[config.mk]
export PLATFORM = asap7
export DESIGN_NAME = chess_move_queue
export DESIGN_NICKNAME = d
export VERILOG_FILES = /design/src/rtl/chess_pkg.sv /design/src/rtl/chess_move_fifo.sv /design/src/rtl/chess_move_queue.sv
export SDC_FILE = /design/constraint.sdc
export NUM_CORES = 1
export LEC_CHECK = 0
export BUFFER_PORTS_ARGS = -buffer_cell BUFx4_ASAP7_75t_R
export CORE_MARGIN = 2
export CORE_UTILIZATION = 45
export CORNER = BC
export CTS_BUF_LIST = BUFx8_ASAP7_75t_R
export DETAILED_ROUTE_END_ITERATION = 10
export GPL_TIMING_DRIVEN = 0
export SETUP_SLACK_MARGIN = 30.0
export SYNTH_ARGS = -nofsm -noshare
export SYNTH_HDL_FRONTEND = slang
export SYNTH_SLANG_ARGS = --single-unit
[constraint.sdc]
# times in ps, capacitances in fF
create_clock -name clk -period 380 [get_ports clk]
set_clock_uncertainty 20 [all_clocks]
set_input_delay 76 -clock clk [delete_from_list [all_inputs] [get_ports clk]]
set_output_delay 76 -clock clk [all_outputs]
set_load 5 [all_outputs]
[src/rtl/chess_pkg.sv]
// Shared definitions for the chess accelerator move-queue slice: move word
// layout, sequencer states and control-register bit positions.
package chess_pkg;

  localparam int MOVE_W       = 12;
  localparam int FROM_ROW_LSB = 9;
  localparam int FROM_COL_LSB = 6;
  localparam int TO_ROW_LSB   = 3;
  localparam int TO_COL_LSB   = 0;

  localparam int START_BIT = 0;
  localparam int DONE_BIT  = 1;
  localparam int ERR_BIT   = 2;

  typedef enum logic [1:0] {
    IDLE    = 2'd0,
    REQ     = 2'd1,
    COLLECT = 2'd2,
    DONE    = 2'd3
  } state_e;

  function automatic logic [MOVE_W-1:0] pack_move(input logic [2:0] from_row,
                                                  input logic [2:0] from_col,
                                                  input logic [2:0] to_row,
                                                  input logic [2:0] to_col);
    logic [MOVE_W-1:0] word;
    word = '0;
    word[FROM_ROW_LSB +: 3] = from_row;
    word[FROM_COL_LSB +: 3] = from_col;
    word[TO_ROW_LSB +: 3]   = to_row;
    word[TO_COL_LSB +: 3]   = to_col;
    return word;
  endfunction

endpackage

[src/rtl/chess_move_fifo.sv]
// Show-ahead FIFO for generated moves: the head word is visible on data_o
// whenever the FIFO holds data and reads as zero when it is empty.
module chess_move_fifo
  import chess_pkg::*;
#(
  parameter int WIDTH = MOVE_W,
  parameter int DEPTH = 32
) (
  input  logic                       clk,
  input  logic                       reset_n,
  input  logic                       flush_i,
  input  logic                       push_i,
  input  logic [WIDTH-1:0]           data_i,
  input  logic                       pop_i,
  output logic [WIDTH-1:0]           data_o,
  output logic                       empty_o,
  output logic                       full_o,
  output logic [$clog2(DEPTH+1)-1:0] count_o
);

  localparam int PTR_W = $clog2(DEPTH);
  localparam int CNT_W = $clog2(DEPTH + 1);

  logic [WIDTH-1:0] mem_q [DEPTH];
  logic [PTR_W-1:0] wr_ptr_q;
  logic [PTR_W-1:0] rd_ptr_q;
  logic [CNT_W-1:0] count_q;
  logic             do_push;
  logic             do_pop;

  // Flush dominates; a push into a full FIFO or a pop from an empty one is ignored.
  always_comb begin
    full_o  = (count_q == CNT_W'(DEPTH));
    empty_o = (count_q == '0);
    do_push = push_i & ~full_o & ~flush_i;
    do_pop  = pop_i & ~empty_o & ~flush_i;
    data_o  = empty_o ? '0 : mem_q[rd_ptr_q];
    count_o = count_q;
  end

  always_ff @(posedge clk or negedge reset_n) begin
    if (!reset_n) begin
      wr_ptr_q <= '0;
      rd_ptr_q <= '0;
      count_q  <= '0;
    end else if (flush_i) begin
      wr_ptr_q <= '0;
      rd_ptr_q <= '0;
      count_q  <= '0;
    end else begin
      if (do_push) begin
        wr_ptr_q <= wr_ptr_q + PTR_W'(1);
      end
      if (do_pop) begin
        rd_ptr_q <= rd_ptr_q + PTR_W'(1);
      end
      if (do_push && !do_pop) begin
        count_q <= count_q + CNT_W'(1);
      end else if (do_pop && !do_push) begin
        count_q <= count_q - CNT_W'(1);
      end
    end
  end

  always_ff @(posedge clk) begin
    if (do_push) begin
      mem_q[wr_ptr_q] <= data_i;
    end
  end

endmodule

[src/rtl/chess_move_queue.sv]
// Move-queue sequencer: turns a start level into one generator request and
// buffers the returned moves for word-at-a-time readback by the HPS.
module chess_move_queue
  import chess_pkg::*;
#(
  parameter int DEPTH          = 32,
  parameter int TIMEOUT_CYCLES = 4096,
  parameter int MOVE_W         = chess_pkg::MOVE_W
) (
  input  logic                       clk,
  input  logic                       reset_n,
  input  logic                       start,
  output logic                       done,
  output logic                       err_timeout,
  input  logic                       pop,
  output logic [MOVE_W-1:0]          move_out,
  output logic                       empty,
  output logic                       full,
  output logic [$clog2(DEPTH+1)-1:0] move_count,
  output logic [7:0]                 total_moves,
  output logic                       gen_req,
  output logic                       gen_abort,
  input  logic                       gen_valid,
  input  logic [MOVE_W-1:0]          gen_move,
  input  logic                       gen_last,
  output logic                       gen_ready
);

  localparam int                 TMR_W    = (TIMEOUT_CYCLES > 2) ? $clog2(TIMEOUT_CYCLES) : 1;
  localparam logic [TMR_W-1:0]   TMR_LAST = TMR_W'(TIMEOUT_CYCLES - 1);

  state_e           state_q;
  logic             start_q;
  logic             done_q;
  logic             err_q;
  logic             req_q;
  logic             abort_q;
  logic [7:0]       total_q;
  logic [7:0]       total_d;
  logic [TMR_W-1:0] timer_q;

  logic             rise;
  logic             fall;
  logic             accept;
  logic             last_taken;
  logic             flush;
  logic             fifo_full;
  logic             fifo_empty;

  // A valid last beat only ends the search once it has actually been stored.
  always_comb begin
    rise       = start & ~start_q;
    fall       = ~start & start_q;
    accept     = (state_q == COLLECT) & gen_valid & ~fifo_full & ~fall;
    last_taken = gen_last & (accept | ~gen_valid);
    flush      = ((state_q == IDLE) & rise)
               | (((state_q == REQ) | (state_q == COLLECT)) & fall);
    total_d    = (total_q == 8'hFF) ? total_q : total_q + 8'd1;
  end

  chess_move_fifo #(
    .WIDTH (MOVE_W),
    .DEPTH (DEPTH)
  ) u_fifo (
    .clk     (clk),
    .reset_n (reset_n),
    .flush_i (flush),
    .push_i  (accept),
    .data_i  (gen_move),
    .pop_i   (pop),
    .data_o  (move_out),
    .empty_o (fifo_empty),
    .full_o  (fifo_full),
    .count_o (move_count)
  );

  always_ff @(posedge clk or negedge reset_n) begin
    if (!reset_n) begin
      state_q <= IDLE;
      start_q <= 1'b0;
      done_q  <= 1'b0;
      err_q   <= 1'b0;
      req_q   <= 1'b0;
      abort_q <= 1'b0;
      total_q <= '0;
      timer_q <= '0;
    end else begin
      start_q <= start;
      req_q   <= 1'b0;
      abort_q <= 1'b0;
      if (accept) begin
        total_q <= total_d;
      end
      case (state_q)
        IDLE: begin
          done_q <= 1'b0;
          if (rise) begin
            total_q <= '0;
            err_q   <= 1'b0;
            state_q <= REQ;
          end
        end
        REQ: begin
          if (fall) begin
            state_q <= IDLE;
          end else begin
            req_q   <= 1'b1;
            timer_q <= '0;
            state_q <= COLLECT;
          end
        end
        COLLECT: begin
          // Abandoning the search outranks both completion and timeout.
          if (fall) begin
            abort_q <= 1'b1;
            state_q <= IDLE;
          end else if (last_taken) begin
            timer_q <= '0;
            done_q  <= 1'b1;
            state_q <= DONE;
          end else if (accept || gen_last) begin
            timer_q <= '0;
          end else if (timer_q == TMR_LAST) begin
            err_q   <= 1'b1;
            abort_q <= 1'b1;
            done_q  <= 1'b1;
            state_q <= DONE;
          end else begin
            timer_q <= timer_q + TMR_W'(1);
          end
        end
        DONE: begin
          if (fall) begin
            done_q  <= 1'b0;
            state_q <= IDLE;
          end
        end
        default: state_q <= IDLE;
      endcase
    end
  end

  assign done        = done_q;
  assign err_timeout = err_q;
  assign gen_req     = req_q;
  assign gen_abort   = abort_q;
  assign total_moves = total_q;
  assign empty       = fifo_empty;
  assign full        = fifo_full;
  assign gen_ready   = ~fifo_full;

endmodule

After elaboration in Yosys (flattened, before gate mapping)
Memory sizes are Yosys's and may differ from the RTL's. Cells that the tools add are included.

Word-level logic and storage cells: 120. Memory bits (writable): 384. Output and inout bits: 33. Flip-flop bits (word level): 43. Input port bits: 18. Memories: 1.

Memory list: u_fifo.mem_q (depth 32, bits a word 12, read ports 1, clocked after Yosys merged registers in 0, write ports 1, line chess_move_fifo.sv:24) `logic [WIDTH-1:0] mem_q [DEPTH];`.

Equality and inequality tests: 18. Add/subtract/negate cells: 6. Reductions and logical operators: 17. Multiplexer cells: 45. Bitwise gates (word level): 22.

Operators by type and width (number): 12-bit two-way mux (6); 8-bit two-way mux (4); 12-bit case mux with 2 select lines (1); 5-bit two-way mux (4); 6-bit two-way mux (3); 1-bit two-way mux (17); 2-bit two-way mux (7); 12-bit by 1-bit adder with 12-bit output (second input constant) (1); 1-bit AND (12); 12-bit equality test (second input constant) (1); 2-bit inequality test (second input constant) (6); 5-bit by 1-bit adder with 5-bit output (second input constant) (2); 8-bit by 1-bit adder with 8-bit output (second input constant) (1); 8-bit equality test (second input constant) (1); 4-bit inequality test (second input constant) (2); 2-bit case mux with 4 select lines (1); 4-bit AND reduction (2); 2-bit nonzero test (4); 1-bit NOT (7); 6-bit by 1-bit adder with 6-bit output (second input constant) (1); 6-bit equality test (second input constant) (1); 6-bit logical NOT (1); 6-bit AND reduction (1); 3-bit nonzero test (2); 15 further kinds (20).

Longest topological paths before layout
Gate-level depths: netlist of the first run.

Depth in word-level cells: 11. Mapped depth: 11.

Modules after synthesis
Synthesis of the first run repeated with hierarchy kept, for this count alone.

Cells, all modules: 2172. Area total of the unflattened synthesis: 300.056 µm².

Modules (own cells, without submodules): chess_move_fifo (area an instance 276.218 µm², cells each 1993, times used 1); chess_move_queue (area an instance 23.838 µm², cells each 179, times used 1).

Least setup slack after synthesis of the first run
No wires, ideal clock.

Kind: reg2out. From: register u_fifo.rd_ptr_q[0]. To: output move_out[11]. Path slack: 57.3 ps. Cell stages (with the launch flop): 10. Data required time: 284.0 ps. Arrival time: 226.7 ps. Cell sequence: DFFASRHQNx1 BUFx2 BUFx2 BUFx2 BUFx2 NAND2x1 OA211x2 OA211x2 AO21x1 AO21x1.

Longest elaborated chain between the ends: 2.

Ends and longest elaborated chain: start: declaration (line chess_move_fifo.sv:26) `logic [PTR_W-1:0] rd_ptr_q;`; start signal: assignment (line chess_move_fifo.sv:55) `rd_ptr_q <= rd_ptr_q + PTR_W'(1);`; memory 32 x 12 bit; 12-bit two-way mux (line chess_move_fifo.sv:37) `data_o = empty_o ? '0 : mem_q[rd_ptr_q];`; end: declaration (line chess_move_queue.sv:16) `output logic [MOVE_W-1:0] move_out,`.

No other way between the ends.

Worst setup path in the final report of the first run
From: register u_fifo.rd_ptr_q[0]. To: output move_out[3].

Same word-level chain as after synthesis.

==> results of run 1 <==
worst max-delay path: cells and delay by family (launching register included):
family / cells / cell delay, ps
AO/OA/AOI/OAI: 3 / 68
buffers and inverters: 4 / 74
flip-flops: 1 / 42
AND/OR/NAND/NOR: 3 / 49
stage by stage:
stage               worst slack (ps)  hold WS, ps
global placement               -2.18         23.9
CTS                            -26.8         1.48
floorplan                       57.3         21.8
global route                   -35.5         1.38
detailed placement             0.483         23.9
finish                         -31.2         6.07
cell type report:
type,instances,area [sq um]
well taps,241,7.03
flip-flops and latches,427,128
tie cells,43,1.88
repair buffers,60,6.42
clock inverters,30,1.41
multi-input cells,1554,149
fillers,3599,338
plain buffers,232,22.1
clock buffers,60,10.5
inverters,239,10.5
cell families after synthesis:
family | after synthesis | share of synthesized area
AND/OR/NAND/NOR | 823 | 0.239
buffers and inverters | 471 | 0.0943
other | 1 | 0.000143
XOR/XNOR | 7 | 0.00367
AO/OA/AOI/OAI | 724 | 0.244
flip-flops | 427 | 0.419
final timing paths:
path,end,slack [ps],startpoint,cells after the start
max,move_out[3],-31,u_fifo.rd_ptr_q[0],10
min in group clk,start_q,6,start,2
max reg2reg,u_fifo.mem_q[30][3],62,start_q,9
max in group asynchronous,u_fifo.rd_ptr_q[4],294,reset_n,2
min,timer_q[0],6,reset_n,2
min reg2reg,total_moves[6],21,total_moves[7],1
registers in the layout (all words and copies together), names as in the netlist:
name / flops
start_q: 1
gen_abort: 1
gen_req: 1
total_moves: 8
state_q: 2
u_fifo.wr_ptr_q: 5
u_fifo.rd_ptr_q: 5
u_fifo.mem_q: 384
err_timeout: 1
timer_q: 12
u_fifo.count_o: 6
done: 1
per-layer routing:
layer  track usage  routed length [um]  up-vias
M7               0                   0        -
M6               0                   2        0
M5          0.0205                 230        4
M4          0.0327                 960      194
M3           0.228                4220     1605
M2           0.276                3500    13200
M1               -                   -     8395
power groups by stage:
| stage | Sequential, mW | Clock (mW) | Combinational [mW] |
|---|---|---|---|
| 2_1_floorplan | 2.16 | 0 | 2.34 |
| 3_3_place_gp | 2.18 | 0 | 2.98 |
| 3_5_place_dp | 2.18 | 0 | 2.98 |
| 4_1_cts | 2.13 | 1.37 | 3.20 |
| 5_1_grt | 2.14 | 1.42 | 3.35 |
| 6_report | 2.13 | 1.36 | 3.28 |
timing repair:
item                       4_1_cts  5_1_grt
setup buffers                    5        0
pin swaps                        4        3
gates resized for setup        122       20
cloned                           3        0
hold buffers                     2        0
setup endpoints to repair       12       12
hold endpoints to repair        11        0
placed cells by master, fill, tap and decap left out, types with 34 or more instances in the layout:
cell type / netlist / layout
BUFx8: 0 / 60
NOR2x1: 52 / 52
OR3x1: 94 / 94
DFFHQNx1: 384 / 384
TIEHIx1: 1 / 43
INVx1: 236 / 261
BUFx2: 190 / 140
BUFx3: 29 / 50
NAND2x1: 490 / 490
AND2x2: 34 / 34
AO21x1: 179 / 175
AND3x1: 98 / 98
OA21x2: 330 / 330
BUFx4: 0 / 44
DFFASRHQNx1: 43 / 43
OA211x2: 185 / 185
==> impl_metrics.py, run 1 <==
metrics = {
    "cells_and_area": {
        "n_antenna_cell": 0,
        "area_delta_synth_final_pct": 10.1,
        "final_cell_area_sq_um": 337,
        "drive_gt1_frac": 0.355,
        "nets": 2627,
        "final_util": 0.500,
        "stdcell_count": 2886,
    },
    "yosys": {
        "yosysSeqAreaShare": 0.419,
        "synth_area_leaders": "DFFHQNx1, NAND2x1, OA21x2, OA211x2, DFFASRHQNx1",
        "ys.flop_type": "DFFHQNx1",
        "async_reset_ff_frac": 0.101,
        "synth.most_common_cell": "NAND2x1",
        "ys_seq_elements": 427,
        "syn_avg_cell_area_sq_um": 0.125,
        "netlist_top_cells_count": "NAND2x1, DFFHQNx1, OA21x2",
        "netlist.area_leader.share": 0.366,
        "yosysTopAreaCell": "DFFHQNx1",
        "synth_cells": 2453,
        "yosysUniqueCellTypes": 35,
        "yosysWarnings": 1,
        "syn-cell-area_sq_um": 306,
    },
    "cts": {
        "cts_buffers": 52,
        "clk_path_buf_depth": 3,
        "numClockSinks": 427,
        "h-tree-depth": 2,
        "clk_pin_slew_ps": 12,
        "clock_latency_ps": 69,
        "cts_tree": "built",
        "root_buffer": "BUFx8",
    },
    "placement": {
        "dpl.hpwl_mm": 6.38,
        "port_buffers": 50,
        "routabilityCongestion": 0.673,
        "post-place-cells": 2786,
        "placed_area_sq_um": 320,
    },
    "sta": {
        "slew_violations": 0,
        "rsz0062_at_grt": "true",
        "period_minus_slack_ps": 411,
        "period_share": 1.08,
        "setup_slack_ps": -31.2,
        "relSlewSlack": 0.647,
        "tns_ps": -322,
        "finalSetupViolations": 12,
        "fmax_mhz": 2430,
        "tightest_slew_ps": 113,
        "hold_viol_final": 0,
    },
    "route": {
        "wire_per_inst_um": 3.09,
        "routed_wl_mm": 8.91,
        "drc_errors": 0,
        "dr.pass1.iters": 4,
        "ant_nets": 0,
        "drt_iter0_markers": 562,
        "vias": 23400,
        "viasPerCell": 8.09,
    },
    "pwr": {
        "power.density_nw_per_um2": 20100,
        "p_int_mw": 4.34,
        "p_comb_frac": 0.485,
        "cellLeakagePower_nw": 228,
        "seqPwrFrac": 0.314,
        "power.switching_mw": 2.43,
        "p_sw_frac": 0.359,
        "total_power_mw": 6.77,
        "p_clk_frac": 0.201,
        "ir_drop_mv": 4.99,
    },
    "setup_path": {
        "crit_slowest_cell": "DFFASRHQNx1",
        "crit_path_max_fanout": 10,
        "critPathCaptureType": "output port",
        "required_ps": 284,
        "slowest_delay_ps": 42,
        "critPathLaunchType": "flop",
        "cp_data_arrival_time_ps": 315,
        "crit_chain": "BUFx6f -> BUFx12f -> BUFx12f -> NAND2x1 -> OA211x2 -> OR3x1 -> AND3x1 -> AO21x1 -> AO21x1 -> BUFx4",
        "path_class": "reg -> out",
    },
    "hold_path": {
        "hp-class": "in -> async",
    },
    "grt": {
        "grt_usage": 0.114,
        "grt_max_degree": 44,
        "grt-ovfl-total": 0,
        "grt_pass1_wl_mm": 12.6,
        "grt_pass1_vias": 20000,
    },
    "floorplanning": {
        "core_area_sq_um": 675,
        "row_count": 96,
        "die_area_sq_um": 905,
        "initial_core_util": 0.454,
        "die_y_um": 30.1,
        "io_pins": 51,
        "die_w_um": 30.1,
    },
    "status": {
        "status": "complete, but fails checks",
        "violations": "setup timing",
    },
    "run": {
        "cap_violations": 0,
    },
}
(Power assumes the default switching activity.)
==> inputs of run 2 (changes only) <==
Settings changed: CELL_PAD_IN_SITES_DETAIL_PLACEMENT from default to 0, CELL_PAD_IN_SITES_GLOBAL_PLACEMENT from default to 2, CORE_UTILIZATION 45 to 43, PLACE_DENSITY_LB_ADDON from default to 0.1.
==> run 2 against run 1 <==
Effect of this change:
- critical path depth did not move
- critical path type unchanged
- the flow still finishes with violations (setup timing)
- clock-buffer cell count rose by 6
- setup slack improved by 3.4 ps
- clock power rose by 6%
- register-to-register slack improved by 3 ps
- sequential power barely moved
- routed wire length rose by 5.6%
==> impl_metrics.py, run 2 (synthesized netlist as in run 1, its figures left out) <==
metrics = {
    "floorplanning": {
        "core_area_sq_um": 704,
        "die_w_um": 30.7,
        "io_pins": 51,
        "die_area_sq_um": 941,
        "die_y_um": 30.7,
        "initial_core_util": 0.435,
        "row_count": 98,
    },
    "sta": {
        "tns_ps": -267,
        "fmax_mhz": 2450,
        "period_share": 1.07,
        "hold_viol_final": 0,
        "slew_violations": 0,
        "rsz0062_at_grt": "true",
        "tightest_slew_ps": 95.1,
        "fin_hold_ws_ps": 7.12,
        "relSlewSlack": 0.703,
        "setup_slack_ps": -27.8,
        "period_minus_slack_ps": 408,
        "finalSetupViolations": 12,
    },
    "cells_and_area": {
        "area_delta_synth_final_pct": 10.7,
        "final_util": 0.481,
        "regMostFlops": "u_fifo.mem_q",
        "n_antenna_cell": 0,
        "final_cell_area_sq_um": 339,
        "largest_reg_flops": 384,
        "mostFrequentLayoutCells": "NAND2x1, DFFHQNx1, OA21x2",
        "stdcell_count": 2895,
        "final_common_cell": "NAND2x1",
        "drive_gt1_frac": 0.361,
        "nets": 2625,
    },
    "placement": {
        "routabilityCongestion": 0.620,
        "dp_slack_ps": -10.4,
        "port_buffers": 50,
        "post-place-cells": 2791,
        "dpl.hpwl_mm": 6.79,
        "placed_area_sq_um": 320,
    },
    "cts": {
        "cts_buffers": 52,
        "clock_latency_ps": 68,
        "clk_path_buf_depth": 3,
        "h-tree-depth": 2,
        "numClockSinks": 427,
        "clk_pin_slew_ps": 12,
        "cts_tree": "built",
        "root_buffer": "BUFx8",
    },
    "pwr": {
        "seqPwrFrac": 0.308,
        "p_clk_frac": 0.209,
        "ir_drop_mv": 9.62,
        "p_comb_frac": 0.484,
        "p_sw_frac": 0.359,
        "total_power_mw": 6.93,
        "power.switching_mw": 2.49,
        "p_int_mw": 4.44,
        "cellLeakagePower_nw": 229,
        "power.density_nw_per_um2": 20400,
    },
    "route": {
        "routed.top_layer": "M6",
        "viasPerCell": 8.01,
        "dr_wl_m4_um": 957,
        "drt-m2-wl_mm": 3.96,
        "ant_nets": 0,
        "vias": 23200,
        "wl_m3_mm": 4.25,
        "drc_errors": 0,
        "routed_wl_mm": 9.42,
        "wire_per_inst_um": 3.25,
        "drt_iter0_markers": 563,
        "dr.pass1.iters": 4,
    },
    "grt": {
        "grt_max_degree": 44,
        "grt_usage": 0.116,
        "grt_pass1_wl_mm": 13.1,
        "grt_pass1_vias": 19700,
        "grt-ovfl-total": 0,
    },
    "status": {
        "status": "complete, but fails checks",
        "violations": "setup timing",
    },
    "setup_path": {
        "cp_top_family": "compound AO/OA/AOI/OAI gates",
        "slowest_delay_ps": 42,
        "critPathCaptureType": "output port",
        "path_buf_inv": 4,
        "critPathLaunchType": "flop",
        "crit_chain": "BUFx6f -> BUFx12f -> BUFx12f -> NAND2x1 -> OA211x2 -> OR3x1 -> OA211x2 -> AO21x1 -> AO21x2 -> BUFx6f",
        "crit_path_max_fanout": 6,
        "required_ps": 284,
        "crit_slowest_cell": "DFFASRHQNx1",
        "path_class": "reg -> out",
        "cp_data_arrival_time_ps": 312,
    },
    "run": {
        "cap_violations": 0,
    },
    "hold_path": {
        "hp-class": "in -> reg",
    },
}
==> run 2: layer usage <==
layer / vias up / GRT usage
M5: 4 / 0.0217
M2: 13200 / 0.289
M1: 8397 / -
M6: 0 / 0
M7: - / 0
M4: 161 / 0.0356
M3: 1375 / 0.220
==> run 2: final timing paths <==
path                                            end               start  slack [ps]  cells after the start
worst max-delay path                   move_out[11]  u_fifo.rd_ptr_q[0]         -28                     10
worst min-delay path                        start_q               start           7                      2
worst max register to register  u_fifo.mem_q[16][8]             start_q          66                      8
worst min register to register       total_moves[6]      total_moves[7]          24                      1
max in group asynchronous        u_fifo.rd_ptr_q[2]             reset_n         300                      2
min in group asynchronous            total_moves[2]             reset_n          10                      2
==> run 2: repair_timing <==
action                     CTS  global route
gates resized for setup    160            18
hold endpoints to repair    17             0
gates cloned                 4             1
setup buffers                0             1
pin swaps                    5             8
hold buffers                 2             0
setup endpoints to repair   12            12
==> run 2: layout make-up <==
type                            count  area, sq um
Sequential cell                   427          128
Fill cell                        3812          366
Buffer                            232         22.1
Tie cell                           43         1.88
Tap cell                          246         7.17
Clock inverter                     30         1.41
Inverter                          239         10.5
Multi-Input combinational cell   1554          149
Clock buffer                       66         11.5
Timing Repair Buffer               58         6.47
==> run 2: power groups by stage <==
stage                     combinational (mW)  clock [mW]  sequential, mW
after global routing                    3.44        1.51            2.14
after CTS                               3.29        1.45            2.13
final                                   3.35        1.44            2.13
after detailed placement                3.04           0            2.18
after floorplan                         2.34           0            2.16
after global placement                  3.03           0            2.18
==> inputs of run 3 (changes only) <==
--- a/config.mk
+++ b/config.mk
@@ -17,2 +17,3 @@
 export PLACE_DENSITY_LB_ADDON = 0.1
+export REMOVE_ABC_BUFFERS = 1
 export SETUP_SLACK_MARGIN = 30.0
==> constraint.sdc (replaced) <==
# times in ps, capacitances in fF
create_clock -name clk -period 380 [get_ports clk]
set_clock_uncertainty 20 [all_clocks]
set_input_delay 0 -clock clk [delete_from_list [all_inputs] [get_ports clk]]
set_output_delay 0 -clock clk [all_outputs]
set_load 5 [all_outputs]
==> run 3 against run 2 <==
Effect of this change:
- the run now ends clean
- final area is 0.91% higher
- sequential cell count stayed put
- setup slack better by 47 ps
- first-iteration DRC count is 17% lower
- clock power hardly changed
- non-clock buffer count is 55 lower
- via count is 5.2% lower
- die area stayed put
- total power is 2.9% higher
- largest cell class unchanged
- highest routed layer is now M5
==> impl_metrics.py, run 3 (synthesized netlist as in run 1, its figures left out) <==
metrics = {
    "cts": {
        "clk_pin_slew_ps": 12,
        "cts_tree": "built",
        "h-tree-depth": 2,
        "clock_latency_ps": 70,
        "clk_path_buf_depth": 3,
        "root_buffer": "BUFx8",
        "numClockSinks": 427,
        "cts_buffers": 53,
    },
    "pwr": {
        "ir_drop_mv": 6.79,
        "power.density_nw_per_um2": 20800,
        "cellLeakagePower_nw": 230,
    },
    "floorplanning": {
        "die_area_sq_um": 941,
        "die_w_um": 30.7,
        "initial_core_util": 0.435,
        "io_pins": 51,
        "core_area_sq_um": 704,
        "die_y_um": 30.7,
        "row_count": 98,
    },
    "hold_path": {
        "hp-class": "in -> reg",
        "min_from": "gen_move[3]",
    },
    "sta": {
        "finalSetupViolations": 0,
        "relSlewSlack": 0.472,
        "period_share": 0.949,
        "fin_hold_ws_ps": 3.26,
        "rsz0062_at_grt": "true",
        "period_minus_slack_ps": 361,
        "slew_violations": 0,
        "tightest_slew_ps": 169,
        "hold_viol_final": 0,
        "fmax_mhz": 2770,
        "tns_ps": 0,
    },
    "run": {
        "cap_violations": 0,
    },
    "cells_and_area": {
        "final_util": 0.485,
        "area_delta_synth_final_pct": 11.7,
        "n_antenna_cell": 0,
        "largest_reg_flops": 384,
        "regMostFlops": "u_fifo.mem_q",
        "final_common_cell": "NAND2x1",
        "final_cell_area_sq_um": 342,
        "mostFrequentLayoutCells": "NAND2x1, DFFHQNx1, OA21x2",
        "nets": 2576,
        "drive_gt1_frac": 0.357,
    },
    "route": {
        "routed_wl_mm": 7.69,
        "wire_per_inst_um": 2.70,
        "drc_errors": 0,
        "ant_nets": 0,
        "dr.pass1.iters": 4,
        "viasPerCell": 7.72,
        "drt_iter0_markers": 466,
        "vias": 22000,
    },
    "setup_path": {
        "required_ps": 360,
        "path_class": "reg -> out",
        "startpoint": "u_fifo.rd_ptr_q[0]",
        "critPathLaunchType": "flop",
        "critPathCaptureType": "output port",
        "crit_path_max_fanout": 6,
        "cp_data_arrival_time_ps": 341,
        "reg2reg_from": "u_fifo.count_o[0]",
    },
    "grt": {
        "grt_pass1_vias": 18800,
        "grt_max_degree": 40,
        "grt_pass1_wl_mm": 11.0,
        "grt-ovfl-total": 0,
        "grt_usage": 0.0924,
    },
    "placement": {
        "port_buffers": 50,
        "placed_area_sq_um": 310,
        "routabilityCongestion": 0.538,
        "dpl.hpwl_mm": 4.29,
    },
    "status": {
        "status": "finished clean",
    },
}
==> run 3: changes by cell type in the layout (fill, tap and decap cells not counted), sizes merged <==
| cell | delta |
|---|---|
| BUF | -53 |
| INV | -3 |
| AND4 | +2 |
| OR4 | +2 |
| CKINVDC | +1 |
==> run 3: repair_timing <==
action | CTS | global route
hold endpoints to repair | 470 | 4
setup buffers | 37 | 14
hold buffers | 80 | 1
pin swaps | 45 | 30
setup endpoints to repair | 217 | 97
cloned | 16 | 10
gates resized for setup | 108 | 29
==> run 3: cell type report <==
class | count | area [sq um]
Clock buffer | 68 | 11.9
Clock inverter | 27 | 1.39
Fill cell | 3613 | 363
Inverter | 239 | 11.0
Multi-Input combinational cell | 1558 | 150
Sequential cell | 427 | 128
Tap cell | 246 | 7.17
Tie cell | 43 | 1.88
Timing Repair Buffer | 235 | 29.9
Timing Repair inverter | 1 | 0.117
==> run 3: final timing paths <==
check                                           end  slack [ps]  cells past startpoint
max in group asynchronous                timer_q[2]         262                      9
worst min register to register  u_fifo.mem_q[26][0]          24                      2
worst min-delay path             u_fifo.mem_q[5][3]           3                      5
worst max register to register  u_fifo.mem_q[10][9]          31                      6
min in group asynchronous            total_moves[7]          12                      8
worst max-delay path                    move_out[9]          19                     12
==> run 3: report_power, final <==
group	switching [mW]	internal [mW]
logic	1.57	1.92
registers	0.188	1.98
clock network	0.645	0.822
==> run 3: per-layer routing <==
layer / track usage / routed length [um]
M2: 0.232 / 3320
M4: 0.0206 / 600
M7: 0 / 0
M3: 0.183 / 3620
M6: 0 / 0
M5: 0.0142 / 140
==> run 3: worst max-delay path, cell delays in order (launching register included) <==
cell,delay (ps)
DFFASRHQNx1,47
BUFx12,24
BUFx12f,13
BUFx12f,14
BUFx6f,14
BUFx12f,14
BUFx4,22
OA211x2,22
OR3x1,21
AND3x1,15
OA21x2,21
AO21x2,21
BUFx6f,15
==> run 3: through the flow <==
stage               setup WS (ps)  instances  total power [mW]
finish                       19.3       2844              7.13
global route                 8.29       2844              7.34
detailed placement          -63.1       2591              5.21
global placement            -1342       2559              4.74
CTS                          9.62       2819              7.05
floorplan                    -891       2263              4.29
